File: config.mk
export PLATFORM = ihp-sg13g2
export DESIGN_NAME = bin_buffer
export DESIGN_NICKNAME = d
export VERILOG_FILES = /design/src/rtl/cabac_pkg.sv /design/src/rtl/bin_fifo_mem.sv /design/src/rtl/bin_buffer.sv
export SDC_FILE = /design/constraint.sdc
export NUM_CORES = 1
export LEC_CHECK = 0
export CORE_MARGIN = 20
export CORE_UTILIZATION = 60
export CTS_CLUSTER_SIZE = 4
export DETAILED_ROUTE_END_ITERATION = 16
export DONT_BUFFER_PORTS = 1
export GPL_TIMING_DRIVEN = 0
export PLACE_DENSITY = 0.8
export SLEW_MARGIN = 10
export SYNTH_ARGS = -nofsm -noshare
export SYNTH_HDL_FRONTEND = slang
export SYNTH_SLANG_ARGS = --single-unit
File: constraint.sdc
create_clock -name clk -period 4.37 [get_ports clk]
set_input_delay 1.0925 -clock clk [delete_from_list [all_inputs] [get_ports clk]]
set_output_delay 1.0925 -clock clk [all_outputs]
set_load 0.01 [all_outputs]
File: src/rtl/cabac_pkg.sv
// Shared CABAC definitions: bin entry layout and
// inter_pred_idc context base indices.
package cabac_pkg;

  localparam int CTX_W_DEFAULT = 6;

  typedef struct packed {
    logic                     bin;
    logic [CTX_W_DEFAULT-1:0] ctx;
    logic                     bypass;
    logic                     last;
  } bin_entry_t;

  localparam logic [CTX_W_DEFAULT-1:0] IPI_CTX_BASE  = 6'd0;
  localparam logic [CTX_W_DEFAULT-1:0] IPI_CTX_L0L1  = 6'd4;
  localparam logic [CTX_W_DEFAULT-1:0] IPI_CTX_BI    = 6'd5;

endpackage

File: src/rtl/bin_fifo_mem.sv
// Bin FIFO storage: one synchronous write port and
// one asynchronous read port for fall-through output.
module bin_fifo_mem #(
  parameter int W     = 9,
  parameter int DEPTH = 16,
  parameter int AW    = $clog2(DEPTH)
) (
  input  logic          clk,
  input  logic          i_we,
  input  logic [AW-1:0] i_waddr,
  input  logic [W-1:0]  i_wdata,
  input  logic [AW-1:0] i_raddr,
  output logic [W-1:0]  o_rdata
);

  logic [W-1:0] r_mem [DEPTH];

  // write the pushed entry into its slot
  always_ff @(posedge clk) begin
    if (i_we) r_mem[i_waddr] <= i_wdata;
  end

  assign o_rdata = r_mem[i_raddr];

endmodule

File: src/rtl/bin_buffer.sv
// Elastic bin FIFO between binarizers and CABAC engine.
// Optional statistics counters: BIN_BUFFER_STATS_EN.
module bin_buffer
  import cabac_pkg::*;
#(
  parameter int DEPTH     = 16,
  parameter int CTX_W     = CTX_W_DEFAULT,
  parameter int AF_MARGIN = 4
) (
  input  logic                     clk,
  input  logic                     rst,
  input  logic                     flush,
  input  logic                     in_bin_valid,
  input  logic                     in_bin_value,
  input  logic [CTX_W-1:0]         in_ctx_idx,
  input  logic                     in_bypass,
  input  logic                     in_last,
  output logic                     out_valid,
  input  logic                     out_ready,
  output logic                     out_bin,
  output logic [CTX_W-1:0]         out_ctx_idx,
  output logic                     out_bypass,
  output logic                     out_last,
  output logic                     elem_avail,
  output logic [$clog2(DEPTH):0]   fill_level,
  output logic                     almost_full,
  output logic                     overflow
`ifdef BIN_BUFFER_STATS_EN
  ,
  output logic [31:0]              stat_bins,
  output logic [15:0]              stat_elems
`endif
);

  localparam int AW = $clog2(DEPTH);
  localparam logic [AW:0] ONE   = (AW+1)'(1);
  localparam logic [AW:0] AF_TH = (AW+1)'(DEPTH - AF_MARGIN);

  typedef struct packed {
    logic             bin;
    logic [CTX_W-1:0] ctx;
    logic             bypass;
    logic             last;
  } entry_t;

  logic [AW:0] r_wr_ptr;
  logic [AW:0] r_rd_ptr;
  logic [AW:0] r_fill;
  logic [AW:0] r_elem_cnt;
  logic        r_af;
  logic        r_ovf;

  logic        w_clr;
  logic        w_full;
  logic        w_empty;
  logic        w_pop;
  logic        w_push;
  logic        w_drop;
  logic        w_we;
  logic [AW:0] w_fill_nxt;
  logic [AW:0] w_elem_nxt;
  entry_t      w_wr_entry;
  entry_t      w_rd_entry;

  assign w_clr   = rst | flush;
  assign w_empty = (r_wr_ptr == r_rd_ptr);
  assign w_full  = (r_wr_ptr[AW] != r_rd_ptr[AW]) &&
                   (r_wr_ptr[AW-1:0] == r_rd_ptr[AW-1:0]);
  assign w_pop   = ~w_empty & out_ready;
  assign w_push  = in_bin_valid & (~w_full | w_pop);
  assign w_drop  = in_bin_valid & w_full & ~w_pop;
  assign w_we    = w_push & ~w_clr;

  assign w_wr_entry = '{bin:    in_bin_value,
                        ctx:    in_ctx_idx,
                        bypass: in_bypass,
                        last:   in_last};

  bin_fifo_mem #(
    .W     ($bits(entry_t)),
    .DEPTH (DEPTH),
    .AW    (AW)
  ) u_mem (
    .clk     (clk),
    .i_we    (w_we),
    .i_waddr (r_wr_ptr[AW-1:0]),
    .i_wdata (w_wr_entry),
    .i_raddr (r_rd_ptr[AW-1:0]),
    .o_rdata (w_rd_entry)
  );

  // next fill level and complete-element count
  always_comb begin
    w_fill_nxt = r_fill;
    w_elem_nxt = r_elem_cnt;
    if (w_push && !w_pop)      w_fill_nxt = r_fill + ONE;
    else if (w_pop && !w_push) w_fill_nxt = r_fill - ONE;
    if ((w_push && in_last) && !(w_pop && w_rd_entry.last))
      w_elem_nxt = r_elem_cnt + ONE;
    else if (!(w_push && in_last) && (w_pop && w_rd_entry.last))
      w_elem_nxt = r_elem_cnt - ONE;
  end

  // pointers, counters and flags; clear wins over push/pop
  always_ff @(posedge clk) begin
    if (w_clr) begin
      r_wr_ptr   <= '0;
      r_rd_ptr   <= '0;
      r_fill     <= '0;
      r_elem_cnt <= '0;
      r_af       <= 1'b0;
      r_ovf      <= 1'b0;
    end else begin
      if (w_push) r_wr_ptr <= r_wr_ptr + ONE;
      if (w_pop)  r_rd_ptr <= r_rd_ptr + ONE;
      r_fill     <= w_fill_nxt;
      r_elem_cnt <= w_elem_nxt;
      r_af       <= (w_fill_nxt >= AF_TH);
      if (w_drop) r_ovf <= 1'b1;
    end
  end

  assign out_valid   = ~w_empty;
  assign out_bin     = ~w_empty & w_rd_entry.bin;
  assign out_ctx_idx = w_empty ? '0 : w_rd_entry.ctx;
  assign out_bypass  = ~w_empty & w_rd_entry.bypass;
  assign out_last    = ~w_empty & w_rd_entry.last;
  assign elem_avail  = (r_elem_cnt != '0);
  assign fill_level  = r_fill;
  assign almost_full = r_af;
  assign overflow    = r_ovf;

`ifdef BIN_BUFFER_STATS_EN
  logic [31:0] r_stat_bins;
  logic [15:0] r_stat_elems;

  // lifetime totals; survive flush, cleared by rst only
  always_ff @(posedge clk) begin
    if (rst) begin
      r_stat_bins  <= '0;
      r_stat_elems <= '0;
    end else if (w_we) begin
      r_stat_bins <= r_stat_bins + 32'd1;
      if (in_last) r_stat_elems <= r_stat_elems + 16'd1;
    end
  end

  assign stat_bins  = r_stat_bins;
  assign stat_elems = r_stat_elems;
`endif

endmodule
Word-level counts from Yosys, hierarchy flattened
Memories as Yosys holds them, arrays and structs flattened. A register that Yosys moved wholly into a read port is not among the register bits.
Cells that the tools add are included.
{"block": "word_totals", "register_bits": 22, "ram_bits": 144, "input_bits": 14, "output_inout_bits": 18, "elab_cells": 53, "mem_count": 1}
{"memory": "u_mem.r_mem", "words": 16, "width": 9, "rd": 1, "rd_clocked_by_memory_dff": 1, "wr": 1, "line_no": "bin_fifo_mem.sv:16", "text": "logic [W-1:0] r_mem [DEPTH];"}
{"block": "classes", "n_addsub": 6, "n_lt_le_gt_ge": 1, "eq_ne": 3, "mux": 9, "bitwise_logic": 14, "reduce_logical": 13}
{"cell": "5-bit by 1-bit adder with 5-bit output (second input constant)", "n": 4}
{"cell": "5-bit two-way mux", "n": 4}
{"cell": "5-bit by 1-bit subtractor with 5-bit output (second input constant)", "n": 2}
{"cell": "1-bit AND", "n": 8}
{"cell": "4-bit two-way mux", "n": 2}
{"cell": "1-bit logical AND", "n": 7}
{"cell": "6-bit two-way mux", "n": 1}
{"cell": "5-bit equality test", "n": 1}
{"cell": "5-bit by 4-bit greater-or-equal comparator with 1-bit output (second input constant)", "n": 1}
{"cell": "5-bit nonzero test", "n": 1}
{"cell": "4-bit equality test", "n": 1}
{"cell": "1-bit zero test", "n": 4}
{"cell": "1-bit NOT", "n": 4}
{"cell": "1-bit two-way mux", "n": 2}
{"cell": "1-bit bitwise OR", "n": 2}
{"cell": "2-bit nonzero test", "n": 1}
{"cell": "1-bit inequality test", "n": 1}

Logic depth before layout (Yosys ltp)
Gate-level depths: netlist of the first run.
{"block": "logic_depth", "depth_word": 10, "mapped_depth": 9, "mapped_depth_nobuf": 6}

Modules after synthesis
A second synthesis of the first run with hierarchy kept.
{"block": "hier_totals", "cells_unflattened": 589, "hier_area_um2": 14748.5}
{"mod": "bin_fifo_mem", "n_inst": 1, "cells_each": 427, "area_per_inst_um2": 12217.5, "seq_area_each_um2": 7054.4}
{"mod": "bin_buffer", "n_inst": 1, "cells_each": 162, "area_per_inst_um2": 2531.0, "seq_area_each_um2": 1077.8}

Worst setup path before layout of the first run
OpenSTA, ideal clock, no wires.
{"block": "synth_timing", "path_kind": "register to output", "startpoint": "reg (tool-made name)", "endpoint": "out out_bin", "arrival_time_ns": 1.165, "required_time_ns": 3.278, "setup_slack_ns": 2.113, "stages_incl_launch_ff": 6, "path_buffers": 2, "path_cell_list": "dfrbpq_1 -> buf_1 -> buf_1 -> mux4_1 -> mux4_1 -> nor2b_1"}
{"item": "end: declaration", "line_no": "bin_buffer.sv:20", "text": "output logic out_bin,"}

==> results of run 1 <==
## final timing paths
| check | startpoint | end | slack, ns | depth (start not counted) |
|---|---|---|---|---|
| worst max-delay path | register | out_ctx_idx[5] | 1.07 | 7 |
| worst min-delay path | r_elem_cnt[4]$_SDFFE_PP0P_ | r_elem_cnt[4]$_SDFFE_PP0P_ | 0.31 | 2 |
| worst max register to register | r_wr_ptr[2]$_SDFFE_PP0P_ | u_mem.r_mem[12][5]$_DFFE_PP_ | 2.16 | 11 |
| worst min register to register | r_elem_cnt[4]$_SDFFE_PP0P_ | r_elem_cnt[4]$_SDFFE_PP0P_ | 0.31 | 2 |
## layout make-up
class,count,area share (%)
Sequential cell,170,46.0
Timing Repair Buffer,42,1.68
Clock buffer,49,8.31
Tie cell,170,6.82
Multi-Input combinational cell,342,32.7
Inverter,9,0.271
Buffer,60,3.89
Clock inverter,10,0.301
## registers in the layout, indices dropped and copies added (netlist names), named ones only
register     count
r_wr_ptr         5
fill_level       5
almost_full      1
r_rd_ptr         5
u_mem.r_mem    144
r_elem_cnt       5
overflow         1
## cell families (layout without fill, tap and decap cells)
family | after synthesis | in the layout
buffers and inverters | 69 | 170
xor gates and xnor gates | 18 | 18
AOI/OAI and AO/OA | 24 | 24
muxes | 194 | 194
DFF | 170 | 170
and+or+nand+nor | 106 | 106
other | 1 | 170
## cells in the final DEF, fill, tap and decap left out, drive strengths merged, types with 4 or more instances in the layout
cell type	instances
dfrbpq	170
tiehi	170
buf	151
mux2	150
mux4	44
nor2	26
inv	19
nor2b	15
nand3	13
xnor2	12
nand2	12
a21oi	11
nand4	8
and2	7
nand2b	6
xor2	6
nor3	5
a22oi	4
or2	4
a21o	4
## critical path: stages, from the launching register on
cell and delay (ns):
dfrbpq_1 0.18, buf_1 0.12, buf_1 0.23, buf_2 0.18, buf_1 0.44, mux4_1 0.36
mux4_1 0.22, nor2b_1 0.11
## stage by stage
| step | setup slack, ns | instance area [um^2] |
|---|---|---|
| global placement | 1.74 | 16200 |
| floorplan | 2.11 | 16200 |
| CTS | 1.04 | 18100 |
| detailed placement | 1.46 | 16500 |
| finish | 1.07 | 18100 |
| global route | 0.953 | 18100 |
## power groups by stage
stage / logic (mW) / registers (mW) / clock network, mW
final: 0.171 / 2.18 / 1.61
after global routing: 0.185 / 2.19 / 1.68
after CTS: 0.168 / 2.18 / 1.61
after detailed placement: 0.166 / 2.20 / 0
after global placement: 0.155 / 2.20 / 0
after floorplan: 0.135 / 2.20 / 0
## layer usage
layer / up-vias / GRT usage (%) / part of all wire, %
Metal2: 2419 / 24.3 / 53
Metal1: 2642 / - / -
Metal5: - / 0 / 0.025
Metal3: 112 / 15.9 / 44
Metal4: 2 / 0.491 / 3.0
==> flow_summary.toml, run 1 <==
[yosys]
yosys.area_share.simple_pct = 6.46
synth_top_area_share_pct = 55.5
ys_types = 37
yosysMostFrequentCell = "dfrbpq_1"
ys_seq_elements = 170
synthTopCellsByCount = "dfrbpq_1 (170), mux2_1 (130), mux4_1 (44), buf_1 (33), nor2_1 (25)"
synth_comb_area_leader = "multiplexers"
syn-cell-area_mm2 = 0.0150
syn-instance-count = 582
ys_top_cells_by_area = "dfrbpq_1 (55%), mux2_1 (16%), mux4_1 (11%)"
synth_compound_area_share_pct = 1.70
synthFlopType = "dfrbpq_1"
syn_area_per_cell_um2 = 25.8
yosysTopAreaCell = "dfrbpq_1"
ys_warn_count = 1
muxShareOfSynthArea_pct = 29.5
synth_xor_xnor_area_share_pct = 1.74
ys_seq_area_share_pct = 55.5

[power]
p_sw_mw = 0.611
clkPwrFrac_pct = 40.5
power.density_mw_per_mm2 = 219
peakVddDrop_v = 0.00174
sw_frac_of_total_pct = 15.4
p_int_mw = 3.35
p_total_mw = 3.96
p_seq_share_pct = 55.1
p_leak_nw = 538
pwr-share-comb_pct = 4.3

[clocking]
tritoncts = "built"
cts_setup_buffers = 0
clkLatencyLatePin_ns = 0.37
htree_levels = 5
cts_resized = 0
numCtsBuffers = 49
clk_pin_slew_ns = 0.03
cts_buffer_depth = 3
ctsHoldBuffers = 0
clock_sinks = 170
cts_root_buffer = "buf_8"

[routing]
viasPerCell = 6.07
firstDrtPassIters = 4
drc = 0
vias = 5175
metal2Wirelength_mm = 15.1
ant_nets = 0
wl_metal4_um = 846
drt-total-wl_mm = 28.6
wl_per_cell_um = 33.5
routed-wl-metal3_mm = 12.6
initialDrtViolationCount = 259

[placed_design]
io_buffers = 0
gp_congestion = 0.466
dp.cells = 793
place.detailed.hpwl_mm = 20.0

[sta]
rsz0062_at_grt = "no"
period_minus_slack_ns = 3.30
fin_skew_ns = 0.00733
finalHoldViolCount = 0
setup_viol = 0
hold-worst-slack_ns = 0.307
fmax_mhz = 303
tightest_slew_ns = 0.529
relSlewSlack_pct = 78.9
setup_tns_ns = 0
drv_fanout = 1
finalCritPeriodShare_pct = 75.6
slew_viol_final = 0

[outcome]
status = "finished, violations left"
violations = "fanout limit"

[final_layout]
multi_input_area_mm2 = 0.00592
area_growth_pct = 20.6
fillCellCount = 948
nets = 858
layout.cells.non_filler = 852
insertedDiodeCount = 0
layout.area.seq_mm2 = 0.00833
utilization_pct = 73.9
final_layout_size_suffix_gt1_share_pct = 11.9

[floorplan]
fp.dieW_um = 198
taps = 0
start_util_pct = 61.3
dieArea_mm2 = 0.0393
row_count = 41
core_mm2 = 0.0245
fp.dieH_um = 198
pin_count = 32

[global_routing]
antenna_found_initial = 0
grt_overflow = 0
grt_pass1_vias = 5605
grt_max_degree = 17
groute.usage.overall_pct = 9.91
grt_pass1_wl_mm = 42.8

[min_path]
hold_path_class = "register to register"

[worst_setup_path]
critPathMaxFanout = 8
required_ns = 3.28
crit_path_end_kind = "output pin"
worstPathArrival_ns = 2.21
cp-start-kind = "register"
path_class = "register to output pin"

[job]
maxCapViolations = 0
(Power assumes the default switching activity.)
==> inputs of run 2 (changes only) <==
- ABC_AREA: unset -> 1
- PLACE_DENSITY: 0.8 -> 0.79
- clock period: 4.37 -> 3.22 ns (I/O delays scaled with it)
==> run 2 against run 1 <==
Compared with the run above: die area grew 0.21%; flip-flop and latch count stayed put; synthesized cell count rose by 59%; first-iteration DRC count rose to 2.6 times the previous value; synthesized area rose by 0.27%; highest routed layer unchanged; largest cell class unchanged; clock skew rose by 0.0021 ns; core utilization up 1.3 points; the flow still finishes with violations (fanout limit); worst hold slack worse by 0.018 ns.
==> flow_summary.toml, run 2 <==
[outcome]
status = "finished, violations left"
violations = "fanout limit"

[power]
p_seq_share_pct = 55.2
pwr-share-comb_pct = 3.9
power.density_mw_per_mm2 = 291
peakVddDrop_v = 0.00986
sw_frac_of_total_pct = 16.4
clkPwrFrac_pct = 40.9
p_leak_nw = 485
p_int_mw = 4.48
p_sw_mw = 0.880

[clocking]
ctsHoldBuffers = 0
cts_buffer_depth = 3
htree_levels = 5
cts_root_buffer = "buf_8"
numCtsBuffers = 49
cts_setup_buffers = 0
clk_pin_slew_ns = 0.03
tritoncts = "built"
clkLatencyLatePin_ns = 0.38
clock_sinks = 170

[worst_setup_path]
critical_path.top_delay_family = "buffers and inverters"
crit_top_cell = "buf_1"
crit_slowest_cell = "buf_1"
cp-start-kind = "register"
path_cells = "buf_8, buf_1, buf_8, buf_2, buf_1, buf_1, a21oi_1, a221oi_1, nor3_1, nor3_1"
path_class = "register to output pin"
worstPathArrival_ns = 2.27
worst-path-buf-inv = 6
critPathMaxFanout = 8
required_ns = 2.41
r2r_setup_slack_ns = 1.21
crit_path_end_kind = "output pin"
cpPeakStageDelay_ns = 0.26

[routing]
ant_nets = 0
vias = 7705
routed-wl-metal3_mm = 16.4
metal2Wirelength_mm = 16.8
firstDrtPassIters = 4
initialDrtViolationCount = 674
drt-total-wl_mm = 37.4
wl_metal4_mm = 4.16
wl_per_cell_um = 30.5
viasPerCell = 6.28
drc = 0

[yosys]
ys_warn_count = 1
synth_top_area_share_pct = 55.3
ys_seq_area_share_pct = 55.3
ys_seq_elements = 170
synthTopCellsByCount = "nand2_1 (245), dfrbpq_1 (170), o21ai_1 (164), a21oi_1 (82), inv_1 (41)"
yosysMostFrequentCell = "nand2_1"
syn_area_per_cell_um2 = 16.3
yosysTopAreaCell = "dfrbpq_1"
synthFlopType = "dfrbpq_1"
ys_types = 30
syn-instance-count = 926
syn-cell-area_mm2 = 0.0150
ys_top_cells_by_area = "dfrbpq_1 (55%), nand2_1 (12%), o21ai_1 (9.9%)"

[sta]
fmax_mhz = 325
finalHoldViolCount = 0
relSlewSlack_pct = 87.6
rsz0062_at_grt = "no"
fin_skew_ns = 0.00948
finalCritPeriodShare_pct = 95.5
setup_viol = 0
setup_tns_ns = 0
tightest_slew_ns = 0.310
period_minus_slack_ns = 3.08
slew_viol_final = 0
drv_fanout = 1

[floorplan]
taps = 0
row_count = 41
core_mm2 = 0.0245
start_util_pct = 61.5
pin_count = 32
fp.dieW_um = 198
fp.dieH_um = 198
dieArea_mm2 = 0.0394

[placed_design]
place.detailed.hpwl_mm = 28.9
io_buffers = 0
gp_congestion = 0.503

[final_layout]
insertedDiodeCount = 0
multi_input_area_mm2 = 0.00563
area_growth_pct = 22.3
largest_reg_flops = 144
fillCellCount = 1090
layout_commonest_cell = "nand2_1"
top_register = "u_mem.r_mem"
layout.area.seq_mm2 = 0.00833
nets = 1232
final_cell_mix = "nand2_1 (245), dfrbpq_1 (170), tiehi (170), o21ai_1 (164), buf_1 (99)"
final_layout_size_suffix_gt1_share_pct = 10.2
utilization_pct = 75.2

[global_routing]
groute.usage.overall_pct = 12.9
grt_overflow = 0
antenna_found_initial = 0
grt_pass1_vias = 7307
grt_max_degree = 17
grt_pass1_wl_mm = 55.6

[min_path]
hold_path_class = "register to register"

[job]
maxCapViolations = 0
## run 2: changes by cell type after synthesis, sizes merged, moves of 28 or more
cell and delta:
nand2 +239, a21oi +73, inv +35, o21ai +161, a221oi +28, mux4 -44, nor3 +34, mux2 -150
## run 2: cell type report
class | count | area share, %
Timing Repair Buffer | 72 | 2.88
Multi-Input combinational cell | 638 | 30.6
Buffer | 73 | 4.78
Clock buffer | 49 | 8.17
Clock inverter | 10 | 0.296
Tie cell | 170 | 6.70
Sequential cell | 170 | 45.2
Inverter | 44 | 1.35
## run 2: what timing repair did
action / 4_1_cts / 5_1_grt
pin swaps: 0 / 1
gates resized for setup: 3 / 7
setup endpoints to repair: 5 / 8
## run 2: power by group through the flow
stage / clock (mW) / combinational (mW) / sequential (mW)
6_report: 2.19 / 0.206 / 2.96
5_1_grt: 2.28 / 0.227 / 2.96
4_1_cts: 2.18 / 0.194 / 2.96
3_5_place_dp: 0 / 0.192 / 2.98
3_3_place_gp: 0 / 0.176 / 2.98
2_1_floorplan: 0 / 0.135 / 2.98
## run 2: final timing paths
path              depth (start not counted)                   startpoint                          end
hold reg to reg                           2  u_mem.r_mem[7][5]$_DFFE_PP_  u_mem.r_mem[7][5]$_DFFE_PP_
setup / recovery                         10                     register                      out_bin
hold / removal                            2  u_mem.r_mem[7][5]$_DFFE_PP_  u_mem.r_mem[7][5]$_DFFE_PP_
setup reg to reg                         15     r_wr_ptr[0]$_SDFFE_PP0P_  u_mem.r_mem[8][4]$_DFFE_PP_
## run 2: logic make-up after synthesis
kind of cell	synth area share [%]
AO/OA/AOI/OAI	18.0
XOR/XNOR	0.675
buffers and inverters	7.50
flip-flops	55.3
other	0.0482
AND/OR/NAND/NOR	18.4
## run 2: layer usage
| metal | global-route usage [%] | vias up | share of wire (%) |
|---|---|---|---|
| Metal4 | 1.00 | 8 | 11 |
| Metal5 | 0 | - | 0.15 |
| Metal2 | 32.3 | 3513 | 45 |
| Metal1 | - | 3680 | - |
| Metal3 | 19.9 | 504 | 44 |
## run 2: worst min-delay path: cells and delay by family, from the launching register on
family	cells	cell delay, ns
DFF	1	0.18
and+or+nand+nor	1	0.04
AOI/OAI and AO/OA	1	0.04
## run 2: stage by stage
| stage | worst slack [ns] | hold WS [ns] | instance area [um^2] | power, mW | instances |
|---|---|---|---|---|---|
| finish | 0.145 | 0.289 | 18400 | 5.36 | 1226 |
| global route | 0.0471 | 0.302 | 18400 | 5.47 | 1226 |
| CTS | 0.0124 | 0.290 | 18400 | 5.34 | 1226 |
| detailed placement | 0.315 | 0.282 | 16800 | 3.18 | 1167 |
| global placement | 0.826 | 0.277 | 16300 | 3.16 | 1095 |
| floorplan | 1.42 | 0.267 | 16300 | 3.11 | 1095 |
==> inputs of run 3 (changes only) <==
--- a/config.mk
+++ b/config.mk
@@ -7,4 +7,5 @@
 export LEC_CHECK = 0
 export ABC_AREA = 1
+export CAP_MARGIN = 20
 export CORE_MARGIN = 20
 export CORE_UTILIZATION = 60
==> constraint.sdc (replaced) <==
create_clock -name clk -period 3.22 [get_ports clk]
set_input_delay 0.322 -clock clk [delete_from_list [all_inputs] [get_ports clk]]
set_output_delay 0.322 -clock clk [all_outputs]
set_load 0.01 [all_outputs]
==> run 3 against run 2 <==
Compared with the run above: total power about the same; clock skew is 0.0012 ns lower; via count grew 0.30%; clock-buffer cell count did not move; sequential share of layout area is 0.13 points higher; maximum frequency grew 7.7%; the run still ends with fanout limit unresolved; cell area decreased by 0.28%; critical path depth is the same; critical endpoint is now out_ctx_idx[2]; flip-flop and latch count stayed put.
==> flow_summary.toml, run 3 (synthesis results as in run 2) <==
[outcome]
status = "finished, violations left"
violations = "fanout limit"

[clocking]
cts_root_buffer = "buf_8"
ctsHoldBuffers = 0
numCtsBuffers = 49
cts_resized = 0
htree_levels = 5
cts_buffer_depth = 3
clkLatencyLatePin_ns = 0.38
clock_sinks = 170
tritoncts = "built"
cts_setup_buffers = 0
clk_pin_slew_ns = 0.03

[sta]
rsz0062_at_grt = "no"
setup_ws_ns = 0.364
slew_viol_final = 0
setup_viol = 0
fmax_mhz = 350
relSlewSlack_pct = 86.4
period_minus_slack_ns = 2.86
hold-worst-slack_ns = 0.0616
drv_fanout = 1
finalCritPeriodShare_pct = 88.7
finalHoldViolCount = 0
setup_tns_ns = 0
tightest_slew_ns = 0.341
fin_skew_ns = 0.00831

[job]
maxCapViolations = 0

[floorplan]
pin_count = 32
fp.dieW_um = 198
dieArea_mm2 = 0.0394
core_mm2 = 0.0245
fp.dieH_um = 198
row_count = 41
taps = 0
start_util_pct = 61.5

[final_layout]
nets = 1232
utilization_pct = 75.0
largest_reg_flops = 144
final_cell_mix = "nand2_1 (245), dfrbpq_1 (170), tiehi (170), o21ai_1 (164), buf_1 (103)"
top_register = "u_mem.r_mem"
area_growth_pct = 22.0
final_layout_size_suffix_gt1_share_pct = 9.38
layout.cells.non_filler = 1226
insertedDiodeCount = 0
layout_commonest_cell = "nand2_1"

[power]
p_sw_mw = 0.877
sw_frac_of_total_pct = 16.4
power.density_mw_per_mm2 = 292
p_seq_share_pct = 55.3
pwr-share-comb_pct = 3.8
p_leak_nw = 487
clkPwrFrac_pct = 41.0
p_int_mw = 4.48
peakVddDrop_v = 0.00753

[placed_design]
gp_congestion = 0.503
pre_cts_ws_ns = 0.798
dp.cells = 1167
io_buffers = 0
place.detailed.hpwl_mm = 28.9

[worst_setup_path]
critPathMaxFanout = 8
r2r_setup_slack_ns = 1.16
required_ns = 2.90
cp-start-kind = "register"
r2r-end = "r_elem_cnt[4]$_SDFFE_PP0P_"
worstPathArrival_ns = 2.53
worstRegToRegCells = 15
crit_path_end_kind = "output pin"
path_class = "register to output pin"

[min_path]
min-delay-start = "in_bin_valid"
hold_path_class = "primary input to register"
min_path_cells = 2
whs_endpoint = "overflow$_SDFFE_PP0P_"

[global_routing]
groute.usage.overall_pct = 12.9
antenna_found_initial = 0
grt_overflow = 0
grt_pass1_wl_mm = 55.6
grt_max_degree = 17
grt_pass1_vias = 7310

[routing]
ant_nets = 0
vias = 7728
drc = 0
initialDrtViolationCount = 677
drt-total-wl_mm = 37.4
wl_per_cell_um = 30.5
viasPerCell = 6.30
firstDrtPassIters = 5
[run 3: changes by cell type in the layout (fill, tap and decap cells not counted)]
cell,previous run,this run
nor3_1,29,35
buf_2,9,5
buf_1,99,103
nor3_2,10,4
[run 3: how the worst max path moves through the flow]
stage | start | endpoint | slack [ns]
global route | register | out_ctx_idx[0] | 0.24
global placement | register | out_ctx_idx[0] | 1.31
finish | register | out_ctx_idx[2] | 0.36
detailed placement | register | out_ctx_idx[0] | 0.80
floorplan | r_wr_ptr[0]$_SDFFE_PP0P_ | r_elem_cnt[4]$_SDFFE_PP0P_ | 1.90
CTS | register | out_ctx_idx[0] | 0.38
[run 3: area by class of cell]
cell class,instances,area (um^2)
timing repair buffer,72,523
fill,1096,6120
sequential,170,8330
clock buffer,49,1500
buffer,73,880
inverter,44,249
multi-input combinational,638,5580
clock inverter,10,54.4
tie,170,1230
[run 3: power by group through the flow]
stage	clock network [mW]	logic (mW)	registers [mW]
6_report	2.20	0.202	2.96
5_1_grt	2.28	0.224	2.96
4_1_cts	2.18	0.194	2.96
3_5_place_dp	0	0.192	2.98
3_3_place_gp	0	0.176	2.98
2_1_floorplan	0	0.135	2.98
[run 3: critical path, cell delays in order, from the launching register on]
cell and delay [ns]:
dfrbpq_1 0.23, buf_8 0.10, buf_1 0.19, buf_8 0.13, buf_1 0.23, buf_1 0.20
buf_1 0.30, a21oi_1 0.08, a221oi_1 0.31, nor3_1 0.12, nor3_1 0.26
[run 3: metal layers]
metal	up-vias	GRT usage, %	wire, um	share of wire, %
Metal3	494	19.9	16300	44
Metal2	3530	32.2	17100	46
Metal4	18	1.07	3860	10
Metal5	-	0	191	0.51
Metal1	3686	-	-	-
[run 3: metrics by stage]
stage	area, um^2	total power, mW
2_1_floorplan	16300	3.11
3_3_place_gp	16300	3.16
3_5_place_dp	16800	3.18
4_1_cts	18400	5.34
5_1_grt	18400	5.47
6_report	18400	5.36
